<file path="config.mk">
export PLATFORM = asap7
export DESIGN_NAME = regwrite_arbiter
export DESIGN_NICKNAME = d
export VERILOG_FILES = /design/src/rtl/regwrite_arbiter.sv
export SDC_FILE = /design/constraint.sdc
export NUM_CORES = 1
export LEC_CHECK = 0
export BUFFER_PORTS_ARGS = -buffer_cell BUFx2_ASAP7_75t_R
export CAP_MARGIN = 30
export CELL_PAD_IN_SITES_DETAIL_PLACEMENT = 0
export CELL_PAD_IN_SITES_GLOBAL_PLACEMENT = 1
export CORE_MARGIN = 1.2
export CORE_UTILIZATION = 40
export CORNER = TC
export CTS_CLUSTER_DIAMETER = 15
export DETAILED_ROUTE_END_ITERATION = 7
export PLACE_DENSITY_LB_ADDON = 0.15
export SETUP_SLACK_MARGIN = 2.0
export SLEW_MARGIN = 20
export SYNTH_ARGS = -nofsm -noshare
export SYNTH_HDL_FRONTEND = slang
export SYNTH_SLANG_ARGS = --single-unit
</file>
<file path="constraint.sdc">
# times in ps, capacitances in fF
create_clock -name Clk_in -period 430 [get_ports Clk_in]
set_input_delay 21.5 -clock Clk_in [delete_from_list [all_inputs] [get_ports Clk_in]]
set_output_delay 21.5 -clock Clk_in [all_outputs]
set_load 0.5 [all_outputs]
</file>
<file path="src/rtl/regwrite_arbiter.sv">
// regwrite_arbiter: shares the register-file write port between writeback and JAL link writes,
// buffering up to two link writes that lose arbitration to writeback.
module regwrite_arbiter #(
    parameter int LINK_REG = 31,
    parameter int AGE_WB   = 3
) (
    input  logic        Clk_in,
    input  logic        Rst_n,
    input  logic        WB_RegWrite_in,
    input  logic [4:0]  WB_WriteRegister_in,
    input  logic [31:0] WB_WriteData_in,
    input  logic        Link_Req_in,
    input  logic [31:0] Link_Data_in,
    output logic        RegWrite_out,
    output logic [4:0]  WriteRegister_out,
    output logic [31:0] WriteData_out,
    output logic        Stall_out,
    output logic [1:0]  Pending_out
);
    logic [31:0] data0_q, data0_d, data1_q, data1_d;
    logic [2:0]  age0_q, age0_d, age1_q, age1_d;
    logic [1:0]  cnt_q, cnt_d, n_keep;
    logic        wb_act, pop, bypass, push, sup, keep0, keep1;

    function automatic logic [2:0] age_inc(input logic [2:0] a);
        return (a == 3'd7) ? a : a + 3'd1;
    endfunction

    always_comb begin
        wb_act = WB_RegWrite_in && (WB_WriteRegister_in != 5'd0);
        pop    = !wb_act && (cnt_q != 2'd0);
        bypass = !wb_act && (cnt_q == 2'd0) && Link_Req_in;
        push   = Link_Req_in && !bypass && ((cnt_q != 2'd2) || pop);
        sup    = wb_act && (WB_WriteRegister_in == 5'(LINK_REG));
        // Entries older than the writeback's travel time belong to older JALs than the writer
        keep0  = (cnt_q != 2'd0) && !pop && !(sup && (age0_q > 3'(AGE_WB)));
        keep1  = (cnt_q == 2'd2) && !(sup && (age1_q > 3'(AGE_WB)));
        n_keep = {1'b0, keep0} + {1'b0, keep1};
        data0_d = keep0 ? data0_q : data1_q;
        age0_d  = age_inc(keep0 ? age0_q : age1_q);
        data1_d = data1_q;
        age1_d  = age_inc(age1_q);
        if (push) begin
            if (n_keep == 2'd0) begin
                data0_d = Link_Data_in;
                age0_d  = 3'd0;
            end else begin
                data1_d = Link_Data_in;
                age1_d  = 3'd0;
            end
        end
        cnt_d = n_keep + {1'b0, push};
    end

    always_ff @(posedge Clk_in or negedge Rst_n) begin
        if (!Rst_n) begin
            data0_q <= '0;
            data1_q <= '0;
            age0_q  <= '0;
            age1_q  <= '0;
            cnt_q   <= '0;
        end else begin
            data0_q <= data0_d;
            data1_q <= data1_d;
            age0_q  <= age0_d;
            age1_q  <= age1_d;
            cnt_q   <= cnt_d;
        end
    end

    // Outputs are gated by Rst_n so they clear immediately while reset is held
    assign RegWrite_out      = Rst_n && (wb_act || pop || bypass);
    assign WriteRegister_out = !Rst_n ? 5'd0 : wb_act ? WB_WriteRegister_in :
                               (pop || bypass) ? 5'(LINK_REG) : 5'd0;
    assign WriteData_out     = !Rst_n ? 32'd0 : wb_act ? WB_WriteData_in :
                               pop ? data0_q : bypass ? Link_Data_in : 32'd0;
    assign Stall_out         = Rst_n && (cnt_q == 2'd2) && !pop;
    assign Pending_out       = cnt_q;
endmodule

</file>
; After elaboration in Yosys (flattened, before gate mapping)
; Cells that the tools add are included.
[word_totals]
reg_bits = 72
input_bits = 73
output_inout_bits = 41
memories = 0
ram_bits = 0
romBits = 0
latchBits = 0
elab_cells = 63
[op_classes]
n_div = 0
bitwise_logic = 1
n_mux = 17
eq_ne = 5
magnitude_cmp = 2
n_reduce_logical = 29
shift = 0
addsub = 4
multipliers = 0
[ops]
columns = cell, count
row1 = $mux W32, 7
row2 = $mux W3, 7
row3 = $logic_and A1 B1 Y1, 15
row4 = $mux W5, 3
row5 = $add A3 B1 Y3 const B, 2
row6 = $eq A3 B3 Y1 const B, 2
row7 = $gt A3 B2 Y1 const B, 2
row8 = $eq A5 B5 Y1 const B, 1
row9 = $logic_not A1 Y1, 5
row10 = $reduce_bool A5 Y1, 1
row11 = $logic_not A2 Y1, 2
row12 = $logic_or A1 B1 Y1, 4
row13 = $add A1 B1 Y2, 1
row14 = $add A2 B1 Y2, 1
row15 = $eq A2 B2 Y1 const B, 1
row16 = $ne A2 B2 Y1 const B, 1
row17 = $reduce_and A2 Y1, 1
row18 = $reduce_bool A2 Y1, 1
row19 = $not A1 Y1, 1

; Depth between registers and ports, before layout
; Gate-level depths: netlist of run 1.
[depth]
ltp_word = 12
mapped_depth = 9
depth_no_buf = 6

; Worst setup path before layout of run 1
; OpenSTA, ideal clock, no wires.
[synth_path]
path_type = flip-flop to flip-flop
from = register cnt_q[0], in the netlist Pending_out[0]
to = register cnt_q[0], in the netlist Pending_out[0]
path_slack_ps = 108.6
n_path_buf = 2
path_stages_with_launch = 9
setup_ps = 22.0
period_less_slack_ps = 321.4
arrival_ps = 299.4
required_ps = 408.0
cell_sequence = DFFASRHQNx1 -> AND2x2 -> AND3x1 -> OR5x1 -> BUFx3 -> INVx2 -> BUFx3 -> FAx1 -> INVx1
[synth_via]
elab_chain_cells = 7
elab_cells_between_ends = 17
classes_between = 2 x add/sub / 2 x eq/ne / 13 x reduce/logical
[synth_lines]
columns = element, line_no
row1 = from (decl), 22  ; logic [1:0] cnt_q, cnt_d, n_keep;
row2 = from (signal assigned), 67  ; cnt_q <= cnt_d;
row3 = $reduce_bool A2 Y1 or $logic_not A2 Y1 (tied branches), "31, 36, 32"
row4 = "$logic_and A1 B1 Y1, on equally long branches", "31, 32"
row5 = $logic_not A1 Y1 or $logic_and A1 B1 Y1 (tied branches), "36, 32"
row6 = $logic_and A1 B1 Y1 or $logic_not A1 Y1 (tied branches), "36, 33"
row7 = "$logic_and A1 B1 Y1, on equally long branches", "36, 33"
row8 = $add A1 B1 Y2 or $logic_and A1 B1 Y1 (tied branches), "38, 33"
row9 = $add A2 B1 Y2 *, 52  ; cnt_d = n_keep + {1'b0, push};
row10 = net cnt_d[0], 22
; Mark *: on every way through the listed nets, which the timed path passes. The rest lies on a longest branch.
; A chain may end at the register's enable or synchronous reset.

; Worst setup path in the final report of run 1
[layout_path]
from = register cnt_q[0], in the netlist Pending_out[0]
to = output port WriteData_out[14]
[layout_via]
elab_chain_cells = 7
elab_cells_between_ends = 9
classes_between = 4 x mux / 5 x reduce/logical
[layout_lines]
columns = element, line_no
row1 = $logic_not A2 Y1, 32  ; bypass = !wb_act && (cnt_q == 2'd0) && Link_Req_in;
row2 = $logic_and A1 B1 Y1 (2 in a row), 32
row3 = $mux W32, 76  ; pop ? data0_q : bypass ? Link_Data_in : 32'd0;
row4 = $mux W32 *, 76
row5 = $mux W32 * (2 in a row), 75  ; assign WriteData_out = !Rst_n ? 32'd0 : wb_act ? WB_WriteData_in :
row6 = to (decl), 16  ; output logic [31:0] WriteData_out,
; Mark *: on every way between the ends. The rest lies on a longest branch, timed or not.

==> reports/qor.log, run 1 <==
INFO  status         result_of_the_run=complete, but fails checks
INFO  status         failed_checks=setup timing
INFO  die            die-height=15.68um
INFO  global_route   grt_pass1_vias=5,454
INFO  critical_path  critPathMaxFanout=66
INFO  critical_path  r2r_cells=6
INFO  yosys          ys_dominant_reg_cell=DFFASRHQNx1_ASAP7_75t_R
INFO  yosys          sequential_to_total_area_share_from_yosys_stat=38.69%
INFO  cts            clock_tree.root_cell=BUFx4_ASAP7_75t_R
INFO  place          place_worst_setup_slack=14.68ps
INFO  place          place_congestion=0.5253
INFO  place          cell_area_reported_after_detailed_placement=81.82um^2
INFO  cts            tritoncts=done
INFO  global_route   globalRouteTotalUtil=8.876%
INFO  timing         post-route-period-util=101.2%
INFO  die            floorplan.die.width=15.68um
INFO  finish         final-instance-count-excl-fill=841
INFO  cts            clock_tree.buffer_depth=2
INFO  cts            cts.repair_timing.setup_buffer_count=0
INFO  timing         grt_setup_unrepaired=no
INFO  die            initial_utilization=41.14%
INFO  die            io-pin-count=114
INFO  critical_path  cp.buffers_inverters=2
INFO  critical_path  crit_chain=AND2x2, BUFx6f, AND3x1, OR3x1, OA211x2, BUFx2
INFO  finish         fin_area=86.27um^2
INFO  cts            cts.clk_slew.worst_paths=23ps
INFO  critical_path  critPathSlowestCell=DFFASRHQNx1_ASAP7_75t_R
INFO  routing        drt_iter0_markers=127
INFO  finish         drive_above_1_share=36.51%
INFO  timing         timing.final.crit_period=435.3ps
INFO  timing         final.setup.tns=-20.58ps
INFO  critical_path  worst-endpoint-required=409ps
INFO  yosys          ys.warnings.count=1
INFO  worst_hold_path worstHoldPathCells=4
INFO  cts            htree_num_levels=3
INFO  routing        avgRoutedWirePerCell=2.155um
INFO  critical_path  r2r_slack=24ps
INFO  timing         worst_slew_pin_slew=234.8ps
INFO  timing         post_route_clock_skew=4.036ps
INFO  die            core.rowCount=48
INFO  yosys          synthesis.instances=552
INFO  worst_hold_path min-delay-path-class=in -> reg
INFO  pwr            fin_total_pwr=1.136mW
INFO  yosys          async_flop_share=100.0%
INFO  finish         postLayoutCoreUtil=50.31%
INFO  yosys          netlist_top_cells_count=DFFASRHQNx1_ASAP7_75t_R, AND3x1_ASAP7_75t_R, OA211x2_ASAP7_75t_R, AO21x1_ASAP7_75t_R, INVx1_ASAP7_75t_R
INFO  pwr            worst_vdd_ir=3.204mV
INFO  timing         relSlewSlack=26.62%
INFO  global_route   first_pass_grt_wire_length=2823um
INFO  timing         maxSlewViolCount=0
INFO  critical_path  worstPathArrival=414ps
INFO  die            core_area=171.5um^2
INFO  routing        route.vias.total=6,077
INFO  global_route   globalRoute.totalOverflow=0
INFO  place          numPortBuffers=113
INFO  yosys          synth-seq-cells=72
INFO  critical_path  regToRegEndpoint=age1_q[1]
INFO  finish         n_antenna_cell=0
INFO  yosys          synthMostInstantiatedCell=DFFASRHQNx1_ASAP7_75t_R
INFO  cts            clock_latency_on_the_worst_skew_pair=63ps
INFO  routing        postRouteWirelength=1812um
INFO  worst_hold_path holdPathEnd=data1_q[28]
INFO  critical_path  timing.critical_path.slowest_cell_delay=84ps
INFO  yosys          synthesis.area=70.54um^2
INFO  routing        detail-route-antenna-nets=0
INFO  yosys          area_contributors_post_synth=DFFASRHQNx1_ASAP7_75t_R, OA211x2_ASAP7_75t_R, AND3x1_ASAP7_75t_R
INFO  yosys          synth_cell_types=33
INFO  worst_hold_path hold_start=Link_Data_in[28]
INFO  finish         finish.net_count=814
INFO  yosys          yosysTopAreaCell=DFFASRHQNx1_ASAP7_75t_R
INFO  yosys          yosys.area.top_type_share=38.69%
INFO  critical_path  rr_startpoint=Pending_out[0]
INFO  place          place_hpwl=1201um
INFO  critical_path  worst_setup_path_type=reg -> out
INFO  timing         layout_setup_ws=-5.285ps
INFO  routing        route.detailed.drc=0
INFO  critical_path  worst_setup_path_start_kind=flip-flop
INFO  yosys          syn-mean-instance-area=0.1278um^2
INFO  routing        vias_per_cell=7.226
INFO  place          placed_cells=790
INFO  global_route   grt_start_max_net_pins=67
INFO  flow_run       cap_violations=0
INFO  timing         hold-worst-slack=8.624ps
INFO  critical_path  path_delay_family=simple AND/OR/NAND/NOR gates
INFO  pwr            power.density=13,170nW/um^2
INFO  timing         finalHoldViolCount=0
INFO  timing         max_freq=2297MHz
INFO  pwr            leakage=58.22nW
INFO  finish         flow.area_growth_from_synthesis=22.30%
INFO  cts            clock_sinks=72
INFO  cts            number_of_buffers_added_by_the_clock_tree_synthesis_step=9
INFO  critical_path  timing.critical_path.to_type=primary output
INFO  routing        first_pass_iters=4
INFO  die            fp.dieArea=245.8um^2
INFO  timing         finalSetupViolCount=7
==> sequential cells by signal (all words and copies together), names as in the netlist <==
| signal | flops |
|---|---|
| Pending_out | 2 |
| age0_q | 3 |
| age1_q | 3 |
| data1_q | 32 |
| data0_q | 32 |
==> cell type report <==
type                            count  area [um^2]
Clock buffer                       15        1.793
Clock inverter                      1      0.08748
Fill cell                         975        85.19
Inverter                           45        2.041
Multi-Input combinational cell    378        36.84
Sequential cell                    72        27.29
Tap cell                           96        2.799
Tie cell                           72        3.149
Timing Repair Buffer              162        12.26
==> cell usage in the layout (no fill, tap or decap) <==
cell type | Yosys | final
AND2x2_ASAP7_75t_R | 6 | 6
AND3x1_ASAP7_75t_R | 67 | 67
AND3x2_ASAP7_75t_R | 1 | 1
AND4x1_ASAP7_75t_R | 3 | 3
AND5x2_ASAP7_75t_R | 1 | 1
AO21x1_ASAP7_75t_R | 64 | 64
AO21x2_ASAP7_75t_R | 1 | 1
AO32x1_ASAP7_75t_R | 1 | 1
AOI211x1_ASAP7_75t_R | 1 | 1
AOI21x1_ASAP7_75t_R | 2 | 2
AOI22x1_ASAP7_75t_R | 3 | 3
BUFx10_ASAP7_75t_R | 0 | 1
BUFx2_ASAP7_75t_R | 41 | 149
BUFx3_ASAP7_75t_R | 14 | 11
BUFx4_ASAP7_75t_R | 0 | 9
BUFx6f_ASAP7_75t_R | 0 | 4
BUFx8_ASAP7_75t_R | 0 | 3
DFFASRHQNx1_ASAP7_75t_R | 72 | 72
FAx1_ASAP7_75t_R | 1 | 1
INVx1_ASAP7_75t_R | 42 | 42
INVx2_ASAP7_75t_R | 2 | 1
INVx3_ASAP7_75t_R | 1 | 2
INVx4_ASAP7_75t_R | 0 | 1
NAND2x1_ASAP7_75t_R | 37 | 37
NAND2x2_ASAP7_75t_R | 3 | 3
NAND3x1_ASAP7_75t_R | 1 | 1
NOR2x1_ASAP7_75t_R | 36 | 36
NOR3x1_ASAP7_75t_R | 1 | 1
OA211x2_ASAP7_75t_R | 67 | 67
OA21x2_ASAP7_75t_R | 8 | 8
OA22x2_ASAP7_75t_R | 1 | 1
OAI21x1_ASAP7_75t_R | 1 | 1
OR2x2_ASAP7_75t_R | 3 | 3
OR3x1_ASAP7_75t_R | 34 | 34
OR4x1_ASAP7_75t_R | 32 | 32
OR5x1_ASAP7_75t_R | 3 | 3
TIEHIx1_ASAP7_75t_R | 1 | 72
==> repair_timing <==
action                                  CTS  global route
hold endpoints to repair                 49             0
endpoints found under the setup margin    0             1
gates resized for setup                   0             1
hold buffers                             35             0
==> worst register-to-register path: stages (launching register included) <==
cell,delay (ps)
DFFASRHQNx1_ASAP7_75t_R,84
AND2x2_ASAP7_75t_R,36
AND3x1_ASAP7_75t_R,18
OR5x1_ASAP7_75t_R,83
INVx3_ASAP7_75t_R,55
NAND2x2_ASAP7_75t_R,58
OA211x2_ASAP7_75t_R,67
==> worst max-delay path by stage <==
stage	startpoint	endpoint	slack [ps]	cells past startpoint
2_1_floorplan	Pending_out[0]	Pending_out[0]	109	8
3_3_place_gp	Pending_out[0]	age1_q[1]	21	6
3_5_place_dp	Pending_out[0]	age1_q[1]	15	6
4_1_cts	Pending_out[0]	age1_q[1]	10	6
5_1_grt	Pending_out[0]	age1_q[1]	12	6
6_report	Pending_out[0]	WriteData_out[14]	-5	6
==> metal layers <==
layer	part of all wire, %	vias up	GRT usage [%]	wire (um)
M5	3.1	0	2.444	56
M2	40	3330	22.00	721
M1	-	2268	-	-
M4	13	55	2.476	231
M7	0	-	0	0
M3	44	424	16.54	804
M6	0	0	0	0
==> report_power, final <==
| part | internal, mW | switching, mW | total (mW) |
|---|---|---|---|
| clock | 0.0760 | 0.0681 | 0.144 |
| combinational | 0.297 | 0.294 | 0.591 |
| sequential | 0.337 | 0.0642 | 0.401 |
==> cell families after synthesis <==
family | share of synthesized area, %
other cells | 0.06201
buf+inv | 9.012
compound gates | 22.05
flops | 38.69
simple gates | 29.89
fa+ha+maj | 0.2894
(Power assumes the default switching activity.)
==> run 2: changes to the inputs <==
CORE_MARGIN = default   (was 1.2)
==> reports/qor.log, run 2 (synthesis gave the netlist of run 1 again) <==
INFO  place          place_hpwl=1168um [-2.7%]
INFO  cts            clock_tree.root_cell=BUFx4_ASAP7_75t_R
INFO  routing        detail-route-antenna-nets=0 [unchanged]
INFO  pwr            worst_vdd_ir=3.920mV [+22%]
INFO  cts            clock_latency_on_the_worst_skew_pair=63ps [about the same]
INFO  finish         final_common_cell=BUFx2_ASAP7_75t_R
INFO  critical_path  r2r_cells=7 [+1]
INFO  timing         final.setup.tns=0ps [+20.58 ps]
INFO  cts            cts.clk_slew.worst_paths=22ps [about the same]
INFO  finish         mostFrequentLayoutCells=BUFx2_ASAP7_75t_R, DFFASRHQNx1_ASAP7_75t_R, TIEHIx1_ASAP7_75t_R
INFO  status         result_of_the_run=completed
INFO  pwr            power.density=13,200nW/um^2 [+0.23%]
INFO  routing        drt_iter0_markers=134 [+5.5%]
INFO  pwr            clock_power_share=12.8% [about the same]
INFO  cts            htree_num_levels=3 [unchanged]
INFO  routing        vias_per_cell=7.280 [+0.75%]
INFO  cts            cts.repair_timing.setup_buffer_count=0 [unchanged]
INFO  critical_path  worst_setup_path_type=reg -> out
INFO  pwr            combPwrFrac=51.9% [about the same]
INFO  flow_run       cap_violations=0 [unchanged]
INFO  timing         max_freq=2433MHz [+5.9%]
INFO  cts            number_of_buffers_added_by_the_clock_tree_synthesis_step=9 [unchanged]
INFO  global_route   globalRoute.totalOverflow=0 [unchanged]
INFO  timing         finalHoldViolCount=0 [unchanged]
INFO  die            floorplan.die.width=15.28um [-2.6%]
INFO  critical_path  worstPathArrival=389ps [-24 ps]
INFO  critical_path  timing.critical_path.to_type=primary output
INFO  timing         timing.final.crit_period=411.0ps [-24.32 ps]
INFO  pwr            total_switching_power=428.0uW [+0.44%]
INFO  critical_path  worst_setup_path_start_kind=flip-flop
INFO  place          numPortBuffers=113 [unchanged]
INFO  timing         post_route_clock_skew=4.076ps [+0.03980 ps]
INFO  worst_hold_path min-delay-path-class=in -> async
INFO  die            core.rowCount=48 [unchanged]
INFO  routing        route.vias.total=6,115 [+0.63%]
INFO  timing         post-route-period-util=95.57% [-5.7 points]
INFO  timing         worst_slew_pin_slew=180.9ps [-53.96 ps]
INFO  die            core_area=171.5um^2 [unchanged]
INFO  finish         postLayoutCoreUtil=50.29% [about the same]
INFO  die            die-height=15.28um [-2.6%]
INFO  routing        route.detailed.drc=0 [unchanged]
INFO  global_route   first_pass_grt_wire_length=2839um [+0.57%]
INFO  timing         maxSlewViolCount=0 [unchanged]
INFO  critical_path  cp.buffers_inverters=2 [unchanged]
INFO  critical_path  r2r_slack=44ps [+19 ps]
INFO  global_route   grt_start_max_net_pins=72 [+7.5%]
INFO  critical_path  crit_chain=AND2x2, BUFx4f, AND3x1, OR3x1, OA211x2, BUFx2
INFO  critical_path  critPathSlowestCell=DFFASRHQNx1_ASAP7_75t_R
INFO  timing         finalSetupViolCount=0 [-7]
INFO  routing        avgRoutedWirePerCell=2.160um [+0.23%]
INFO  global_route   grt_pass1_vias=5,705 [+4.6%]
INFO  pwr            share_seq_of_total_power=35.3% [about the same]
INFO  critical_path  worst-endpoint-required=409ps [about the same]
INFO  critical_path  timing.critical_path.slowest_cell_delay=84ps [about the same]
INFO  finish         reg.largest.list=data0_q: 32 flops, data1_q: 32 flops
INFO  timing         relSlewSlack=43.48% [+17 points]
INFO  finish         finish.net_count=813 [-0.12%]
INFO  cts            clock_sinks=72 [unchanged]
INFO  critical_path  regToRegEndpoint=data0_q[23]
INFO  pwr            swShare=37.61% [+0.096 points]
INFO  finish         drive_above_1_share=36.42% [-0.085 points]
INFO  pwr            power_report.internal_total=709.9uW [about the same]
INFO  critical_path  path_delay_family=simple AND/OR/NAND/NOR gates
INFO  finish         n_antenna_cell=0 [unchanged]
INFO  finish         flow.area_growth_from_synthesis=22.24% [about the same]
INFO  cts            clock_tree.buffer_depth=2 [unchanged]
INFO  pwr            leakage=58.24nW [about the same]
INFO  timing         grt_setup_unrepaired=no
INFO  routing        postRouteWirelength=1814um [+0.11%]
INFO  place          place_congestion=0.5405 [+2.9%]
INFO  global_route   globalRouteTotalUtil=9.528% [+0.65 points]
INFO  cts            tritoncts=done
INFO  die            initial_utilization=41.14% [unchanged]
INFO  routing        first_pass_iters=4 [unchanged]
INFO  critical_path  rr_startpoint=Pending_out[0]
INFO  die            fp.dieArea=233.4um^2 [-5.0%]
INFO  critical_path  critPathMaxFanout=66 [unchanged]
INFO  die            io-pin-count=114 [unchanged]
[run 2: cell types whose count changed in the layout (fill, tap and decap cells not counted), sizes merged]
cell and change:
BUF -1
[run 2: worst max path at each step]
| stage | from | endpoint | slack [ps] | cells past startpoint |
|---|---|---|---|---|
| 2_1_floorplan | Pending_out[0] | Pending_out[0] | 109 | 8 |
| 3_3_place_gp | Pending_out[0] | data0_q[13] | 61 | 7 |
| 3_5_place_dp | Pending_out[0] | data0_q[8] | 54 | 7 |
| 4_1_cts | Pending_out[0] | WriteData_out[18] | 12 | 6 |
| 5_1_grt | Pending_out[0] | WriteData_out[23] | 4 | 6 |
| 6_report | Pending_out[0] | WriteData_out[23] | 19 | 6 |
[run 2: power groups by stage]
stage	registers, mW	logic [mW]	clock network, mW
after global placement	0.407	0.578	0
after floorplan	0.400	0.511	0
after global routing	0.407	0.621	0.154
after detailed placement	0.407	0.584	0
after CTS	0.401	0.590	0.148
final	0.401	0.591	0.146
[run 2: layout make-up]
cell class	instances	area [um^2]
Fill cell	955	85.23
Multi-Input combinational cell	378	36.84
Sequential cell	72	27.29
Timing Repair Buffer	161	12.22
Tie cell	72	3.149
Tap cell	96	2.799
Inverter	45	2.027
Clock buffer	15	1.823
Clock inverter	1	0.07290
[run 2: metal layers]
layer	share of wire [%]	vias to the layer above	routed length, um	global-route usage [%]
M7	0	-	0	0
M6	0	0	0	0
M5	2.3	0	42	2.413
M4	11	55	205	2.989
M3	48	403	878	19.36
M2	38	3391	688	21.71
M1	-	2266	-	-
[run 2: repair_timing]
action                                  in CTS  in global routing
hold buffers                                34                  0
resized for setup                            1                  1
endpoints found under the setup margin       5                 18
endpoints found under the hold margin       68                  0
[run 2: per-stage QoR]
step / hold WS [ps] / area (um^2) / std cells / total power, mW / worst slack, ps
global placement: 53.47 / 81.82 / 790 / 0.9853 / 61.42
finish: 2.420 / 86.23 / 840 / 1.138 / 19.04
global route: 3.953 / 86.23 / 840 / 1.182 / 4.410
floorplan: 0.3373 / 73.64 / 623 / 0.9106 / 108.6
CTS: 2.945 / 86.21 / 840 / 1.139 / 12.30
detailed placement: 53.18 / 81.82 / 790 / 0.9909 / 53.52
==> run 3: changes to the inputs <==
GPL_TIMING_DRIVEN = 0   (was default)
==> reports/qor.log, run 3 (synthesis gave the netlist of run 1 again) <==
INFO  die            core_area=171.5um^2 [unchanged]
INFO  timing         maxSlewViolCount=0 [unchanged]
INFO  place          numPortBuffers=112 [-0.88%]
INFO  flow_run       cap_violations=0 [unchanged]
INFO  critical_path  timing.critical_path.slowest_cell_delay=80ps [-4 ps]
INFO  finish         fin_area=90.02um^2 [+4.4%]
INFO  pwr            leakage=62.68nW [+7.6%]
INFO  cts            clock_tree.root_cell=BUFx4_ASAP7_75t_R
INFO  routing        postRouteWirelength=2201um [+21%]
INFO  place          place_congestion=0.5808 [+7.5%]
INFO  status         result_of_the_run=completed
INFO  routing        route.vias.total=6,564 [+7.3%]
INFO  critical_path  crit_path_frequent_cell=BUFx2_ASAP7_75t_R
INFO  routing        vias_per_cell=7.400 [+1.7%]
INFO  pwr            power.density=13,330nW/um^2 [+1.0%]
INFO  cts            clock_latency_on_the_worst_skew_pair=64ps [about the same]
INFO  routing        avgRoutedWirePerCell=2.481um [+15%]
INFO  critical_path  critPathMaxFanout=10 [-85%]
INFO  global_route   grt_start_max_net_pins=38 [-47%]
INFO  cts            cts.clk_slew.worst_paths=23ps [about the same]
INFO  critical_path  worst_setup_path_start_kind=flip-flop
INFO  finish         postLayoutCoreUtil=52.50% [+2.2 points]
INFO  cts            htree_num_levels=3 [unchanged]
INFO  die            initial_utilization=41.14% [unchanged]
INFO  timing         post_route_clock_skew=3.737ps [-0.3391 ps]
INFO  routing        first_pass_iters=4 [unchanged]
INFO  timing         finalSetupViolCount=0 [unchanged]
INFO  die            io-pin-count=114 [unchanged]
INFO  place          place_hpwl=1566um [+34%]
INFO  die            fp.dieArea=233.4um^2 [unchanged]
INFO  place          cell_area_reported_after_detailed_placement=85.26um^2 [+4.2%]
INFO  timing         grt_setup_unrepaired=no
INFO  timing         hold-worst-slack=6.376ps [+3.956 ps]
INFO  routing        drt_iter0_markers=237 [+77%]
INFO  critical_path  worstPathArrival=388ps [about the same]
INFO  finish         finish.net_count=860 [+5.8%]
INFO  die            die-height=15.28um [unchanged]
INFO  cts            clock_tree.buffer_depth=2 [unchanged]
INFO  global_route   first_pass_grt_wire_length=3288um [+16%]
INFO  critical_path  timing.critical_path.to_type=primary output
INFO  global_route   globalRouteTotalUtil=11.52% [+2.0 points]
INFO  critical_path  path_delay_family=buffers and inverters
INFO  timing         relSlewSlack=77.32% [+34 points]
INFO  pwr            worst_vdd_ir=2.910mV [-26%]
INFO  critical_path  worst-endpoint-required=409ps [about the same]
INFO  critical_path  crit_chain=AND2x2, BUFx2, BUFx2, NOR2x1, OR3x1, OA211x2, BUFx2
INFO  finish         mostFrequentLayoutCells=BUFx2_ASAP7_75t_R, DFFASRHQNx1_ASAP7_75t_R, TIEHIx1_ASAP7_75t_R
INFO  finish         reg.largest.list=data0_q: 32 flops, data1_q: 32 flops
INFO  global_route   globalRoute.totalOverflow=0 [unchanged]
INFO  critical_path  crit_startpoint=Pending_out[0]
INFO  timing         worst_slew_pin_slew=72.59ps [-108.3 ps]
INFO  finish         flow.area_growth_from_synthesis=27.61%
INFO  critical_path  worst_setup_path_type=reg -> out
INFO  cts            clock_sinks=72 [unchanged]
INFO  timing         max_freq=2442MHz [+0.34%]
INFO  critical_path  rr_startpoint=Pending_out[0]
INFO  die            core.rowCount=48 [unchanged]
INFO  cts            tritoncts=done
INFO  cts            number_of_buffers_added_by_the_clock_tree_synthesis_step=9 [unchanged]
INFO  die            floorplan.die.width=15.28um [unchanged]
INFO  routing        detail-route-antenna-nets=0 [unchanged]
INFO  finish         drive_above_1_share=40.20% [+3.8 points]
INFO  critical_path  critPathSlowestCell=DFFASRHQNx1_ASAP7_75t_R
INFO  worst_hold_path hold_start=Link_Data_in[24]
INFO  pwr            fin_total_pwr=1.200mW [+5.5%]
INFO  timing         final.setup.tns=0ps [unchanged]
INFO  global_route   grt_pass1_vias=6,087 [+6.7%]
INFO  finish         n_antenna_cell=0 [unchanged]
INFO  timing         timing.final.crit_period=409.6ps [-1.387 ps]
INFO  worst_hold_path min-delay-path-class=in -> reg
INFO  routing        route.detailed.drc=0 [unchanged]
INFO  timing         finalHoldViolCount=0 [unchanged]
INFO  timing         post-route-period-util=95.25% [-0.32 points]
INFO  cts            cts_repair_resize_count=0 [-1]
INFO  critical_path  cp.buffers_inverters=3 [+1]
INFO  finish         final_common_cell=BUFx2_ASAP7_75t_R
[run 3: cell types whose count changed in the layout (fill, tap and decap cells not counted)]
cell                 change
BUFx10_ASAP7_75t_R       -1
BUFx3_ASAP7_75t_R        +6
BUFx16f_ASAP7_75t_R      +2
BUFx2_ASAP7_75t_R       +42
BUFx6f_ASAP7_75t_R       -4
BUFx8_ASAP7_75t_R        +2
[run 3: where the power goes]
group	switching (mW)	leakage (nW)	internal, mW
clock	0.0712	2.48	0.0813
sequential	0.0650	12.6	0.337
combinational	0.327	47.6	0.318
total	0.463	62.7	0.737
[run 3: worst reg2reg max path, stage delays in order, from the launching register on]
cell	delay [ps]
DFFASRHQNx1_ASAP7_75t_R	82
AND2x2_ASAP7_75t_R	37
AND3x1_ASAP7_75t_R	18
OR5x1_ASAP7_75t_R	43
BUFx3_ASAP7_75t_R	28
INVx2_ASAP7_75t_R	26
BUFx3_ASAP7_75t_R	40
FAx1_ASAP7_75t_R	49
INVx1_ASAP7_75t_R	13
[run 3: routing by layer]
metal	up-vias	wire length, um	global-route usage, %
M7	-	0	0
M6	0	0	0
M5	0	59	2.949
M4	60	279	2.748
M3	599	1028	22.70
M2	3545	834	27.82
M1	2360	-	-
[run 3: timing repair]
item / CTS / global route
hold endpoints to repair: 104 / 0
hold buffers: 37 / 0
setup buffers: 0 / 1
setup endpoints to repair: 0 / 3
[run 3: cell type report]
class,instances,area [um^2]
repair buffers,152,11.61
clock inverters,1,0.07290
clock buffers,15,1.895
multi-input cells,378,36.84
fillers,977,81.44
well taps,96,2.799
inverters,45,2.027
tie cells,72,3.149
flip-flops and latches,72,27.29
plain buffers,56,4.330
[run 3: final timing paths]
| path | endpoint | slack (ps) | cells past startpoint |
|---|---|---|---|
| setup / recovery | WriteData_out[23] | 20 | 7 |
| hold / removal | data1_q[24] | 6 | 4 |
| setup reg to reg | Pending_out[0] | 79 | 8 |
| hold reg to reg | data1_q[18] | 70 | 2 |
| max in group asynchronous | data0_q[0] | 347 | 6 |
| min in group asynchronous | data1_q[8] | 14 | 5 |
[run 3: per-stage QoR]
stage	setup WS [ps]	std cells
final	20.43	887
after global placement	73.12	831
after detailed placement	72.37	833
after CTS	17.61	886
after floorplan	108.6	623
after global routing	8.606	887
